<file path="src/rtl/store_demux_pkg.sv">
// Shared types and constants for the data-side store/load router.
package store_demux_pkg;

  typedef enum logic [1:0] {
    ST_IDLE    = 2'd0,
    ST_ISSUE   = 2'd1,
    ST_WAIT_RD = 2'd2,
    ST_DONE    = 2'd3
  } state_e;

  localparam logic SLV_RAM = 1'b0;
  localparam logic SLV_IO  = 1'b1;

  localparam logic [31:0] DEAD_BEEF = 32'hDEAD_BEEF;

endpackage

</file>
<file path="src/rtl/store_demux_rdata_sel.sv">
// Response data register: picks slave read data by destination,
// or an override value for stores and timeouts.
module rdata_sel
  import store_demux_pkg::*;
#(
  parameter int DATA_W = 32
) (
  input  logic              clk,
  input  logic              rst,
  input  logic              load,
  input  logic              ovr,
  input  logic [DATA_W-1:0] ovr_data,
  input  logic              dest,
  input  logic [DATA_W-1:0] s0_rdata,
  input  logic [DATA_W-1:0] s1_rdata,
  output logic [DATA_W-1:0] rdata_q
);

  logic [DATA_W-1:0] rdata_d;

  always_comb begin
    rdata_d = rdata_q;
    if (load) begin
      if (ovr)
        rdata_d = ovr_data;
      else if (dest == SLV_IO)
        rdata_d = s1_rdata;
      else
        rdata_d = s0_rdata;
    end
  end

  always_ff @(posedge clk or posedge rst) begin
    if (rst) rdata_q <= '0;
    else     rdata_q <= rdata_d;
  end

endmodule

</file>
<file path="src/rtl/store_demux.sv">
// Routes one core load/store port to data RAM or MMIO by one address
// bit, holds the request until accepted and guards it with a watchdog.
module store_demux
  import store_demux_pkg::*;
#(
  parameter int ADDR_W  = 32,
  parameter int DATA_W  = 32,
  parameter int SEL_BIT = 31,
  parameter int TIMEOUT = 255
) (
  input  logic              clk,
  input  logic              rst,
  input  logic              req_valid,
  output logic              req_ready,
  input  logic              req_we,
  input  logic [ADDR_W-1:0] req_addr,
  input  logic [DATA_W-1:0] req_wdata,
  output logic              rsp_valid,
  output logic [DATA_W-1:0] rsp_rdata,
  output logic              rsp_err,
  output logic              s0_valid,
  input  logic              s0_ready,
  output logic              s0_we,
  output logic [ADDR_W-1:0] s0_addr,
  output logic [DATA_W-1:0] s0_wdata,
  input  logic              s0_rvalid,
  input  logic [DATA_W-1:0] s0_rdata,
  output logic              s1_valid,
  input  logic              s1_ready,
  output logic              s1_we,
  output logic [ADDR_W-1:0] s1_addr,
  output logic [DATA_W-1:0] s1_wdata,
  input  logic              s1_rvalid,
  input  logic [DATA_W-1:0] s1_rdata
);

  localparam int WD_W = $clog2(TIMEOUT + 1);
  localparam logic [WD_W-1:0] WD_MAX = WD_W'(TIMEOUT);

  state_e            state_q, state_d;
  logic              we_q, we_d;
  logic [ADDR_W-1:0] addr_q, addr_d;
  logic [DATA_W-1:0] wdata_q, wdata_d;
  logic              dest_q, dest_d;
  logic [WD_W-1:0]   wdog_q, wdog_d;
  logic              err_q, err_d;

  logic              sel_ready;
  logic              sel_rvalid;
  logic              wd_hit;
  logic [WD_W-1:0]   wd_inc;
  logic              rd_load;
  logic              rd_ovr;
  logic [DATA_W-1:0] rd_ovr_data;

  assign sel_ready  = (dest_q == SLV_IO) ? s1_ready  : s0_ready;
  assign sel_rvalid = (dest_q == SLV_IO) ? s1_rvalid : s0_rvalid;
  assign wd_hit     = (wdog_q == WD_MAX);
  // Saturate so a stuck slave can never wrap the watchdog.
  assign wd_inc     = wd_hit ? wdog_q : wdog_q + WD_W'(1);

  always_comb begin
    state_d     = state_q;
    we_d        = we_q;
    addr_d      = addr_q;
    wdata_d     = wdata_q;
    dest_d      = dest_q;
    wdog_d      = wdog_q;
    err_d       = err_q;
    rd_load     = 1'b0;
    rd_ovr      = 1'b0;
    rd_ovr_data = '0;
    unique case (state_q)
      ST_IDLE: begin
        if (req_valid) begin
          we_d    = req_we;
          addr_d  = req_addr;
          wdata_d = req_wdata;
          dest_d  = req_addr[SEL_BIT];
          wdog_d  = '0;
          state_d = ST_ISSUE;
        end
      end
      ST_ISSUE: begin
        wdog_d = wd_inc;
        if (sel_ready) begin
          if (we_q) begin
            rd_load = 1'b1;
            rd_ovr  = 1'b1;
            err_d   = 1'b0;
            state_d = ST_DONE;
          end else begin
            state_d = ST_WAIT_RD;
          end
        end else if (wd_hit) begin
          rd_load     = 1'b1;
          rd_ovr      = 1'b1;
          rd_ovr_data = DATA_W'(DEAD_BEEF);
          err_d       = 1'b1;
          state_d     = ST_DONE;
        end
      end
      ST_WAIT_RD: begin
        wdog_d = wd_inc;
        if (sel_rvalid) begin
          rd_load = 1'b1;
          err_d   = 1'b0;
          state_d = ST_DONE;
        end else if (wd_hit) begin
          rd_load     = 1'b1;
          rd_ovr      = 1'b1;
          rd_ovr_data = DATA_W'(DEAD_BEEF);
          err_d       = 1'b1;
          state_d     = ST_DONE;
        end
      end
      ST_DONE: begin
        state_d = ST_IDLE;
      end
      default: begin
        state_d = ST_IDLE;
      end
    endcase
  end

  always_ff @(posedge clk or posedge rst) begin
    if (rst) begin
      state_q <= ST_IDLE;
      we_q    <= 1'b0;
      addr_q  <= '0;
      wdata_q <= '0;
      dest_q  <= 1'b0;
      wdog_q  <= '0;
      err_q   <= 1'b0;
    end else begin
      state_q <= state_d;
      we_q    <= we_d;
      addr_q  <= addr_d;
      wdata_q <= wdata_d;
      dest_q  <= dest_d;
      wdog_q  <= wdog_d;
      err_q   <= err_d;
    end
  end

  rdata_sel #(
    .DATA_W(DATA_W)
  ) u_rdata_sel (
    .clk     (clk),
    .rst     (rst),
    .load    (rd_load),
    .ovr     (rd_ovr),
    .ovr_data(rd_ovr_data),
    .dest    (dest_q),
    .s0_rdata(s0_rdata),
    .s1_rdata(s1_rdata),
    .rdata_q (rsp_rdata)
  );

  assign req_ready = (state_q == ST_IDLE);
  assign rsp_valid = (state_q == ST_DONE);
  assign rsp_err   = err_q;

  assign s0_valid = (state_q == ST_ISSUE) && (dest_q == SLV_RAM);
  assign s1_valid = (state_q == ST_ISSUE) && (dest_q == SLV_IO);
  assign s0_we    = we_q;
  assign s1_we    = we_q;
  assign s0_addr  = addr_q;
  assign s1_addr  = addr_q;
  assign s0_wdata = wdata_q;
  assign s1_wdata = wdata_q;

endmodule

</file>
<file path="config.mk">
export PLATFORM = asap7
export DESIGN_NAME = store_demux
export DESIGN_NICKNAME = d
export VERILOG_FILES = /design/src/rtl/store_demux_pkg.sv /design/src/rtl/store_demux_rdata_sel.sv /design/src/rtl/store_demux.sv
export SDC_FILE = /design/constraint.sdc
export NUM_CORES = 1
export LEC_CHECK = 0
export BUFFER_PORTS_ARGS = -buffer_cell BUFx2_ASAP7_75t_R
export CORE_MARGIN = 2
export CORE_UTILIZATION = 52
export CORNER = BC
export CTS_CLUSTER_DIAMETER = 15
export CTS_CLUSTER_SIZE = 24
export DETAILED_ROUTE_END_ITERATION = 7
export GPL_TIMING_DRIVEN = 0
export PLACE_DENSITY = 0.94
export SKIP_LAST_GASP = 1
export SYNTH_ARGS = -nofsm -noshare
export SYNTH_HDL_FRONTEND = slang
export SYNTH_SLANG_ARGS = --single-unit
</file>
<file path="constraint.sdc">
# times in ps, capacitances in fF
create_clock -name clk -period 370 [get_ports clk]
set_clock_uncertainty 5 [all_clocks]
set_input_delay 37 -clock clk [delete_from_list [all_inputs] [get_ports clk]]
set_output_delay 37 -clock clk [all_outputs]
set_load 5 [all_outputs]
</file>
==> impl_metrics.py, run 1 <==
metrics = {
    "outcome": {
        "outcome": "completed",
    },
    "cts": {
        "clock_path_buffers": 2,
        "hold_buffers": 66,
        "cts-resized-gates": 0,
        "clock-sinks": 108,
        "cts.htree.levels": 3,
        "cts_setup_buffers": 0,
        "cts_buffers": 9,
        "clock_latency_ps": 50,
        "clock-root-buffer": "BUFx4",
        "clkTransAtPathRegs_ps": 24,
        "cts_tree": "built",
    },
    "final_layout": {
        "area_growth_pct": 40.9,
        "final_util_pct": 75.0,
        "nets": 1307,
        "drive_above_1_share_pct": 56.3,
        "diodes": 0,
    },
    "pwr": {
        "power.internal_mw": 1.94,
        "ir_worst_vdd_v": 0.00756,
        "p_leak_nw": 63.0,
        "p_sw_share_pct": 46.5,
        "p_seq_share_pct": 23.3,
        "combPwrFrac_pct": 70.0,
        "switching_power_mw": 1.68,
        "power_density_mw_per_mm2": 28500,
        "clkPwrFrac_pct": 6.6,
    },
    "synth": {
        "synth_cells": 682,
        "synth.distinct_cells": 27,
        "synth_top_cell_by_area": "DFFASRHQNx1",
        "synth-seq-cells": 108,
        "synth_top_area_share_pct": 45.4,
        "synthTopCellsByArea": "DFFASRHQNx1 (45%), AO21x1 (11%), BUFx2 (8.6%)",
        "syn-cell-area_um2": 90.2,
        "synth_warnings": 1,
        "syn_avg_cell_area_um2": 0.132,
        "yosysSeqAreaShare_pct": 45.4,
    },
    "worst_setup_path": {
        "crit_start": "state_q[1]",
        "critPathMaxFanout": 10,
        "r2r_start": "wdog_q[1]",
        "cp-end-kind": "output pin",
        "crit_type": "reg2out",
        "crit_required_ps": 328,
        "cp_data_arrival_time_ps": 218,
        "critical_path.startpoint_type": "register",
    },
    "timing": {
        "rsz0062_at_grt": "no",
        "period_share_pct": 70.3,
        "maxSlewHeadroom_pct": 71.5,
        "tightest_slew_ps": 91.1,
        "hold_viol_final": 0,
        "finalCriticalPeriod_ps": 260,
        "fin_tns_setup_ps": 0,
        "slew_violations": 0,
        "timing.fmax_mhz": 3850,
        "setup_viol": 0,
    },
    "floorplan": {
        "die_y_um": 17.2,
        "core_area_um2": 169,
        "rows": 48,
        "start_util_pct": 53.3,
        "ios": 303,
        "dieWidth_um": 17.2,
        "die-area_um2": 295,
    },
    "min_path": {
        "min_from": "req_wdata[11]",
        "hp-class": "in2reg",
    },
    "routing": {
        "first_pass_iters": 4,
        "drc": 0,
        "drt-vias-per-instance": 6.71,
        "wire_per_inst_um": 2.24,
        "ant_nets": 0,
        "vias": 8516,
        "drt_iter0_drc": 274,
        "routed_wl_mm": 2.84,
    },
    "global_routing": {
        "grt_max_degree": 36,
        "grt_pass1_vias": 7930,
        "grt_pass1_wl_mm": 4.29,
        "gr-total-overflow": 0,
        "track_usage_pct": 11.2,
    },
    "placed_design": {
        "hpwl_mm": 2.14,
        "port_buffers": 302,
        "gp_congestion": 0.568,
    },
    "job": {
        "drv_cap": 0,
    },
}
-- stage by stage --
stage / total power [mW] / instance area [µm²] / setup WS (ps) / std cells / hold WS [ps]
5_1_grt: 3.73 / 127 / 104 / 1270 / 2.60
3_5_place_dp: 3.36 / 121 / 128 / 1190 / 37.9
4_1_cts: 3.60 / 127 / 113 / 1270 / 4.17
6_report: 3.62 / 127 / 110 / 1270 / 4.91
3_3_place_gp: 3.33 / 120 / 64.2 / 1187 / 36.9
2_1_floorplan: 2.78 / 94.9 / 129 / 789 / 35.1
-- power groups by stage --
stage / Clock [mW] / Combinational, mW / Sequential [mW]
finish: 0.240 / 2.54 / 0.845
global route: 0.254 / 2.62 / 0.855
CTS: 0.240 / 2.52 / 0.843
detailed placement: 0 / 2.50 / 0.858
global placement: 0 / 2.47 / 0.860
floorplan: 0 / 1.93 / 0.850
-- worst max-delay path, stage by stage (launching register included) --
cell	delay [ps]
DFFASRHQNx1	42
BUFx3	21
AND2x2	23
BUFx2	24
BUFx2	27
BUFx2	24
-- synthesized netlist by cell type --
cell type	count
DFFASRHQNx1	108
BUFx3	12
OR3x1	6
NOR2x1	3
OA211x2	43
XOR2x2	1
AND3x1	6
AND2x4	1
BUFx4f	2
AOI22x1	25
AOI21x1	30
AO22x1	1
OA22x2	1
OR5x1	1
OA21x2	67
AO21x1	110
NOR2x2	1
INVx2	1
XNOR2x2	1
TIEHIx1	1
INVx1	103
BUFx2	106
OAI21x1	5
OR2x2	1
AND2x2	38
NAND2x1	6
OR4x1	2
-- final cells by class --
class	count	area, µm²
sequential	108	40.9
inverter	104	4.58
fill	771	42.3
tie	108	4.72
clock buffer	11	1.33
multi-input combinational	349	35.7
buffer	120	9.01
timing repair buffer	371	27.8
clock inverter	3	0.262
tap	96	2.80
-- sequential cells by signal, indices dropped and copies added, names as in the netlist --
register             count
rsp_err                  1
s0_we                    1
s0_wdata                32
u_rdata_sel.rdata_q     32
s0_addr                 32
wdog_q                   8
state_q                  2
-- cells in the final DEF, fill, tap and decap left out, types with 2 or more instances in the layout --
cell,count
BUFx2,474
INVx2,2
TIEHIx1,108
OR3x1,6
OA211x2,43
AND3x1,6
OAI21x1,5
BUFx4f,2
DFFASRHQNx1,108
AO21x1,110
INVx1,102
OR4x1,2
AND2x2,38
AOI21x1,30
NOR2x1,3
BUFx16f,3
NAND2x1,6
AOI22x1,25
BUFx4,9
OA21x2,67
BUFx3,12
-- routing by layer --
metal / track usage [%] / routed length (µm)
M6: 0 / 0
M5: 5.67 / 241
M3: 23.0 / 1380
M4: 4.79 / 398
M7: 0 / 0
M2: 21.4 / 827
-- cell families after synthesis --
family | Yosys count | synth area share (%)
DFF | 108 | 45.4
buffers and inverters | 224 | 15.0
AOI/OAI and AO/OA | 282 | 32.7
other | 1 | 0.0485
and+or+nand+nor | 65 | 6.50
xor gates and xnor gates | 2 | 0.356
-- final timing paths --
kind,endpoint,slack (ps),depth (start not counted)
worst max register to register,u_rdata_sel.rdata_q[8],121,7
worst min register to register,wdog_q[3],38,1
max in group asynchronous,u_rdata_sel.rdata_q[22],262,5
worst min-delay path,s0_wdata[11],5,3
min in group asynchronous,s0_wdata[26],9,3
worst max-delay path,req_ready,110,5
Power figures use the tool's default switching activity.
==> inputs of run 2 (changes only) <==
CORE_UTILIZATION = 45   (was 52)
PLACE_DENSITY = 0.87   (was 0.94)
clock period = 220 ps   (was 370 ps; I/O delays follow)
==> impl_metrics.py, run 2 (same netlist as run 1, synthesis figures left out) <==
metrics = {
    "final_layout": {
        "diodes": 0,
        "final_common_cell": "BUFx2",
        "final_cell_mix": "BUFx2 (596), AO21x1 (110), DFFASRHQNx1 (108), TIEHIx1 (108), INVx1 (101)",
        "drive_above_1_share_pct": 61.2,
        "nets": 1449,
        "area_growth_pct": 53.7,
        "fin_cells": 1420,
    },
    "worst_setup_path": {
        "cpPeakStageDelay_ps": 46,
        "crit_required_ps": 251,
        "cp_slowest_cell": "DFFASRHQNx1",
        "rr_endpoint": "u_rdata_sel.rdata_q[1]",
        "cp-end-kind": "register",
        "cp_cell_sequence": "BUFx6f, AND2x4, AOI21x1, OR4x1, BUFx6f, BUFx4f, OA211x2, AOI21x1",
        "cp-endpoint": "u_rdata_sel.rdata_q[1]",
        "rrSetupSlack_ps": 2,
        "cp_data_arrival_time_ps": 249,
        "critPathMaxFanout": 10,
        "critical_path.startpoint_type": "register",
        "crit_type": "reg2reg",
        "r2r_start": "s0_addr[31]",
        "r2r_cells": 8,
        "crit_start": "s0_addr[31]",
    },
    "job": {
        "drv_cap": 0,
    },
    "timing": {
        "setup_viol": 0,
        "maxSlewHeadroom_pct": 63.5,
        "tightest_slew_ps": 117,
        "finalCriticalPeriod_ps": 218,
        "slew_violations": 0,
        "rsz0062_at_grt": "no",
        "hold_viol_final": 0,
        "period_share_pct": 99.1,
        "timing.fmax_mhz": 4590,
    },
    "floorplan": {
        "core_area_um2": 194,
        "die-area_um2": 330,
        "start_util_pct": 46.5,
        "dieWidth_um": 18.2,
        "die_y_um": 18.2,
        "ios": 303,
        "rows": 51,
    },
    "cts": {
        "cts_tree": "built",
        "clock-sinks": 108,
        "clock_latency_ps": 52,
        "cts.htree.levels": 3,
        "clkTransAtPathRegs_ps": 26,
        "clock_path_buffers": 2,
        "clock-root-buffer": "BUFx4",
        "cts_buffers": 9,
    },
    "pwr": {
        "total_power_mw": 6.34,
        "p_leak_nw": 70.5,
        "power_density_mw_per_mm2": 45700,
        "ir_worst_vdd_v": 0.0131,
    },
    "outcome": {
        "outcome": "completed",
    },
    "min_path": {
        "hp-class": "in2reg",
        "min_from": "req_wdata[16]",
    },
    "global_routing": {
        "grt_max_degree": 42,
        "gr-total-overflow": 0,
        "track_usage_pct": 10.6,
        "grt_pass1_vias": 8616,
        "grt_pass1_wl_mm": 4.46,
    },
    "routing": {
        "drt-vias-per-instance": 6.38,
        "routed_wl_mm": 3.09,
        "first_pass_iters": 4,
        "vias": 9065,
        "drc": 0,
        "drt_iter0_drc": 216,
        "ant_nets": 0,
        "wire_per_inst_um": 2.18,
    },
    "placed_design": {
        "hpwl_mm": 2.20,
        "dp_cells": 1195,
        "gp_congestion": 0.572,
        "port_buffers": 302,
    },
}
run 2: changes by cell type in the layout (fill, tap and decap cells not counted), moves of 2 or more:
| cell | change |
|---|---|
| BUFx6f | +7 |
| CKINVDCx6p67 | +2 |
| BUFx2 | +122 |
| BUFx4f | +3 |
| BUFx3 | +12 |
run 2: critical path: cells and delay by family (launching register included):
kind | cells | cell delay (ps)
buf+inv | 3 | 54
compound gates | 3 | 50
flops | 1 | 46
simple gates | 2 | 44
run 2: final cells by class:
| type | instances | area [µm²] |
|---|---|---|
| plain buffers | 118 | 9.46 |
| multi-input cells | 349 | 35.7 |
| repair buffers | 515 | 38.3 |
| tie cells | 108 | 4.72 |
| well taps | 102 | 2.97 |
| fillers | 837 | 55.4 |
| inverters | 104 | 4.59 |
| clock buffers | 10 | 0.991 |
| flip-flops and latches | 108 | 40.9 |
| clock inverters | 6 | 1.08 |
run 2: repair_timing:
action / CTS / global route
setup buffers: 13 / 1
resized for setup: 16 / 9
pin swaps: 1 / 1
endpoints found under the hold margin: 118 / 22
setup endpoints to repair: 34 / 29
hold buffers: 175 / 22
run 2: worst min path at each step:
stage | endpoint | cells after the start
after floorplan | s0_addr[31] | 1
after global placement | s0_wdata[13] | 2
after detailed placement | s0_wdata[13] | 2
after CTS | s0_addr[10] | 4
after global routing | s0_addr[11] | 4
final | s0_wdata[16] | 4
run 2: metrics by stage:
step | hold WS (ps) | instance area, µm² | TNS, ps | utilization, % | setup WS, ps
detailed placement | 33.5 | 121 | -533 | 62.1 | -21.2
finish | 1.08 | 139 | 0 | 71.5 | 2.07
CTS | 0.00238 | 137 | 0 | 70.5 | 0.180
floorplan | 21.9 | 94.9 | 0 | - | 0.210
global route | -0.555 | 139 | 0 | 71.5 | 0.260
global placement | 33.4 | 120 | -482 | 61.8 | -19.9
run 2: metal layers:
metal  vias up  wire, µm  global-route usage [%]
M2        4691       866                    19.4
M1        3349         -                       -
M4         229       378                    3.92
M5           0       292                    5.56
M3         796      1550                    22.8
M7           -         0                       0
M6           0         0                       0
run 2: power breakdown:
part           total [mW]  switching [mW]  internal, mW
combinational        4.52            2.52          2.00
clock               0.408           0.278         0.130
sequential           1.41           0.136          1.28
==> inputs of run 3 (changes only) <==
SETUP_SLACK_MARGIN = 15.0   (was not set)
==> impl_metrics.py, run 3 (same netlist as run 1, synthesis figures left out) <==
metrics = {
    "worst_setup_path": {
        "cp_data_arrival_time_ps": 249,
        "critPathMaxFanout": 9,
        "critical_path_buf_inv_count": 5,
        "crit_family": "compound AO/OA/AOI/OAI gates",
        "crit_start": "s0_addr[31]",
        "cp_cell_sequence": "BUFx6f, INVx3, BUFx6f, AO21x1, AOI21x1, OAI21x1, BUFx6f, BUFx6f, AOI21x1",
        "worst-path-stages": 9,
        "cp-end-kind": "register",
        "crit_path_frequent_cell": "BUFx6f",
        "cp_slowest_cell": "DFFASRHQNx1",
        "r2r_cells": 9,
        "r2r_start": "s0_addr[31]",
        "critical_path.startpoint_type": "register",
        "crit_type": "reg2reg",
        "cp-endpoint": "u_rdata_sel.rdata_q[28]",
        "rrSetupSlack_ps": 4,
        "crit_required_ps": 253,
        "cpPeakStageDelay_ps": 46,
        "rr_endpoint": "u_rdata_sel.rdata_q[28]",
    },
    "timing": {
        "timing.fmax_mhz": 4620,
        "maxSlewHeadroom_pct": 67.8,
        "setup_viol": 0,
        "finalCriticalPeriod_ps": 216,
        "slew_violations": 0,
        "fin_tns_setup_ps": 0,
        "tightest_slew_ps": 103,
        "rsz0062_at_grt": "yes",
        "fin_ws_ps": 3.77,
        "hold_viol_final": 0,
        "period_share_pct": 98.3,
    },
    "final_layout": {
        "nets": 1485,
        "fill_cells": 795,
        "diodes": 0,
        "fin_cells": 1456,
        "drive_above_1_share_pct": 62.3,
        "area_growth_pct": 59.4,
        "final_common_cell": "BUFx2",
        "final_cell_mix": "BUFx2 (604), AO21x1 (109), DFFASRHQNx1 (108), TIEHIx1 (108), INVx1 (102)",
        "final_util_pct": 74.1,
    },
    "pwr": {
        "p_leak_nw": 76.9,
        "total_power_mw": 6.72,
        "ir_worst_vdd_v": 0.0121,
        "power_density_mw_per_mm2": 46700,
    },
    "placed_design": {
        "gp_congestion": 0.563,
        "dp_cells": 1195,
        "hpwl_mm": 2.17,
        "dpl_worst_slack_ps": -17.8,
        "port_buffers": 302,
    },
    "cts": {
        "clock-root-buffer": "BUFx4",
        "clock-sinks": 108,
        "cts.htree.levels": 3,
        "cts_tree": "built",
        "clkTransAtPathRegs_ps": 26,
        "clock_latency_ps": 52,
        "clock_path_buffers": 2,
        "cts_buffers": 9,
    },
    "floorplan": {
        "die_y_um": 18.2,
        "core_area_um2": 194,
        "die-area_um2": 330,
        "dieWidth_um": 18.2,
        "rows": 51,
        "ios": 303,
        "start_util_pct": 46.5,
    },
    "routing": {
        "drc": 0,
        "wire_per_inst_um": 2.20,
        "drt-vias-per-instance": 6.41,
        "routed_wl_mm": 3.20,
        "vias": 9333,
        "drt_iter0_drc": 279,
        "ant_nets": 0,
        "first_pass_iters": 4,
    },
    "global_routing": {
        "grt_max_degree": 43,
        "grt_pass1_wl_mm": 4.70,
        "gr-total-overflow": 0,
        "grt_pass1_vias": 8878,
        "track_usage_pct": 11.2,
    },
    "min_path": {
        "hp-class": "in2reg",
    },
    "outcome": {
        "outcome": "completed",
    },
    "job": {
        "drv_cap": 0,
    },
}
## run 3: timing repair
| action | 4_1_cts | 5_1_grt |
|---|---|---|
| pin swaps | 28 | 11 |
| gates resized for setup | 58 | 13 |
| setup buffers | 21 | 9 |
| hold buffers | 206 | 6 |
| cloned | 4 | 0 |
| endpoints found under the hold margin | 114 | 6 |
| endpoints found under the setup margin | 39 | 54 |
## run 3: how the worst min path moves through the flow
stage	start	endpoint	slack (ps)	cells after the start
after floorplan	req_addr[31]	s0_addr[31]	22	1
after global placement	req_addr[21]	s0_addr[21]	33	2
after detailed placement	req_wdata[2]	s0_wdata[2]	33	2
after CTS	req_addr[15]	s0_addr[15]	0.02	4
after global routing	s0_rdata[18]	u_rdata_sel.rdata_q[18]	0.02	5
final	s0_rdata[11]	u_rdata_sel.rdata_q[11]	2	5
## run 3: routing by layer
layer  global-route usage, %  routed length, µm  up-vias  share of wire [%]
M3                      24.7               1620      912                 51
M5                      5.02                269        2                8.4
M4                      4.42                416      229                 13
M1                         -                  -     3421                  -
M2                      20.3                886     4767                 28
M6                         0                  0        2                  0
M7                     0.104                  2        -              0.063
## run 3: cell type report
| type | instances | area, µm² | share of cell area, % |
|---|---|---|---|
| Timing Repair Buffer | 550 | 41.9 | 29.1 |
| Sequential cell | 108 | 40.9 | 28.5 |
| Multi-Input combinational cell | 349 | 35.8 | 24.9 |
| Buffer | 119 | 10.6 | 7.40 |
| Tie cell | 108 | 4.72 | 3.28 |
| Inverter | 104 | 4.59 | 3.19 |
| Tap cell | 102 | 2.97 | 2.07 |
| Clock inverter | 7 | 1.37 | 0.953 |
| Clock buffer | 9 | 0.919 | 0.639 |
## run 3: tightest hold or removal path: stages
cell and delay, ps:
BUFx2 10, AND2x2 12, AO21x1 14, AOI22x1 9
AOI21x1 7
## run 3: power breakdown
part | leakage, nW | switching (mW) | internal, mW | total [mW]
Clock | 1.31 | 0.288 | 0.130 | 0.418
Sequential | 13.0 | 0.140 | 1.28 | 1.42
Combinational | 62.6 | 2.61 | 2.28 | 4.89
Total | 76.9 | 3.04 | 3.69 | 6.72
## run 3: per-stage QoR
stage	hold WS [ps]	instance area, µm²
4_1_cts	0.0224	142
6_report	2.49	144
3_3_place_gp	33.4	120
2_1_floorplan	21.9	95.0
3_5_place_dp	33.5	121
5_1_grt	0.0195	144
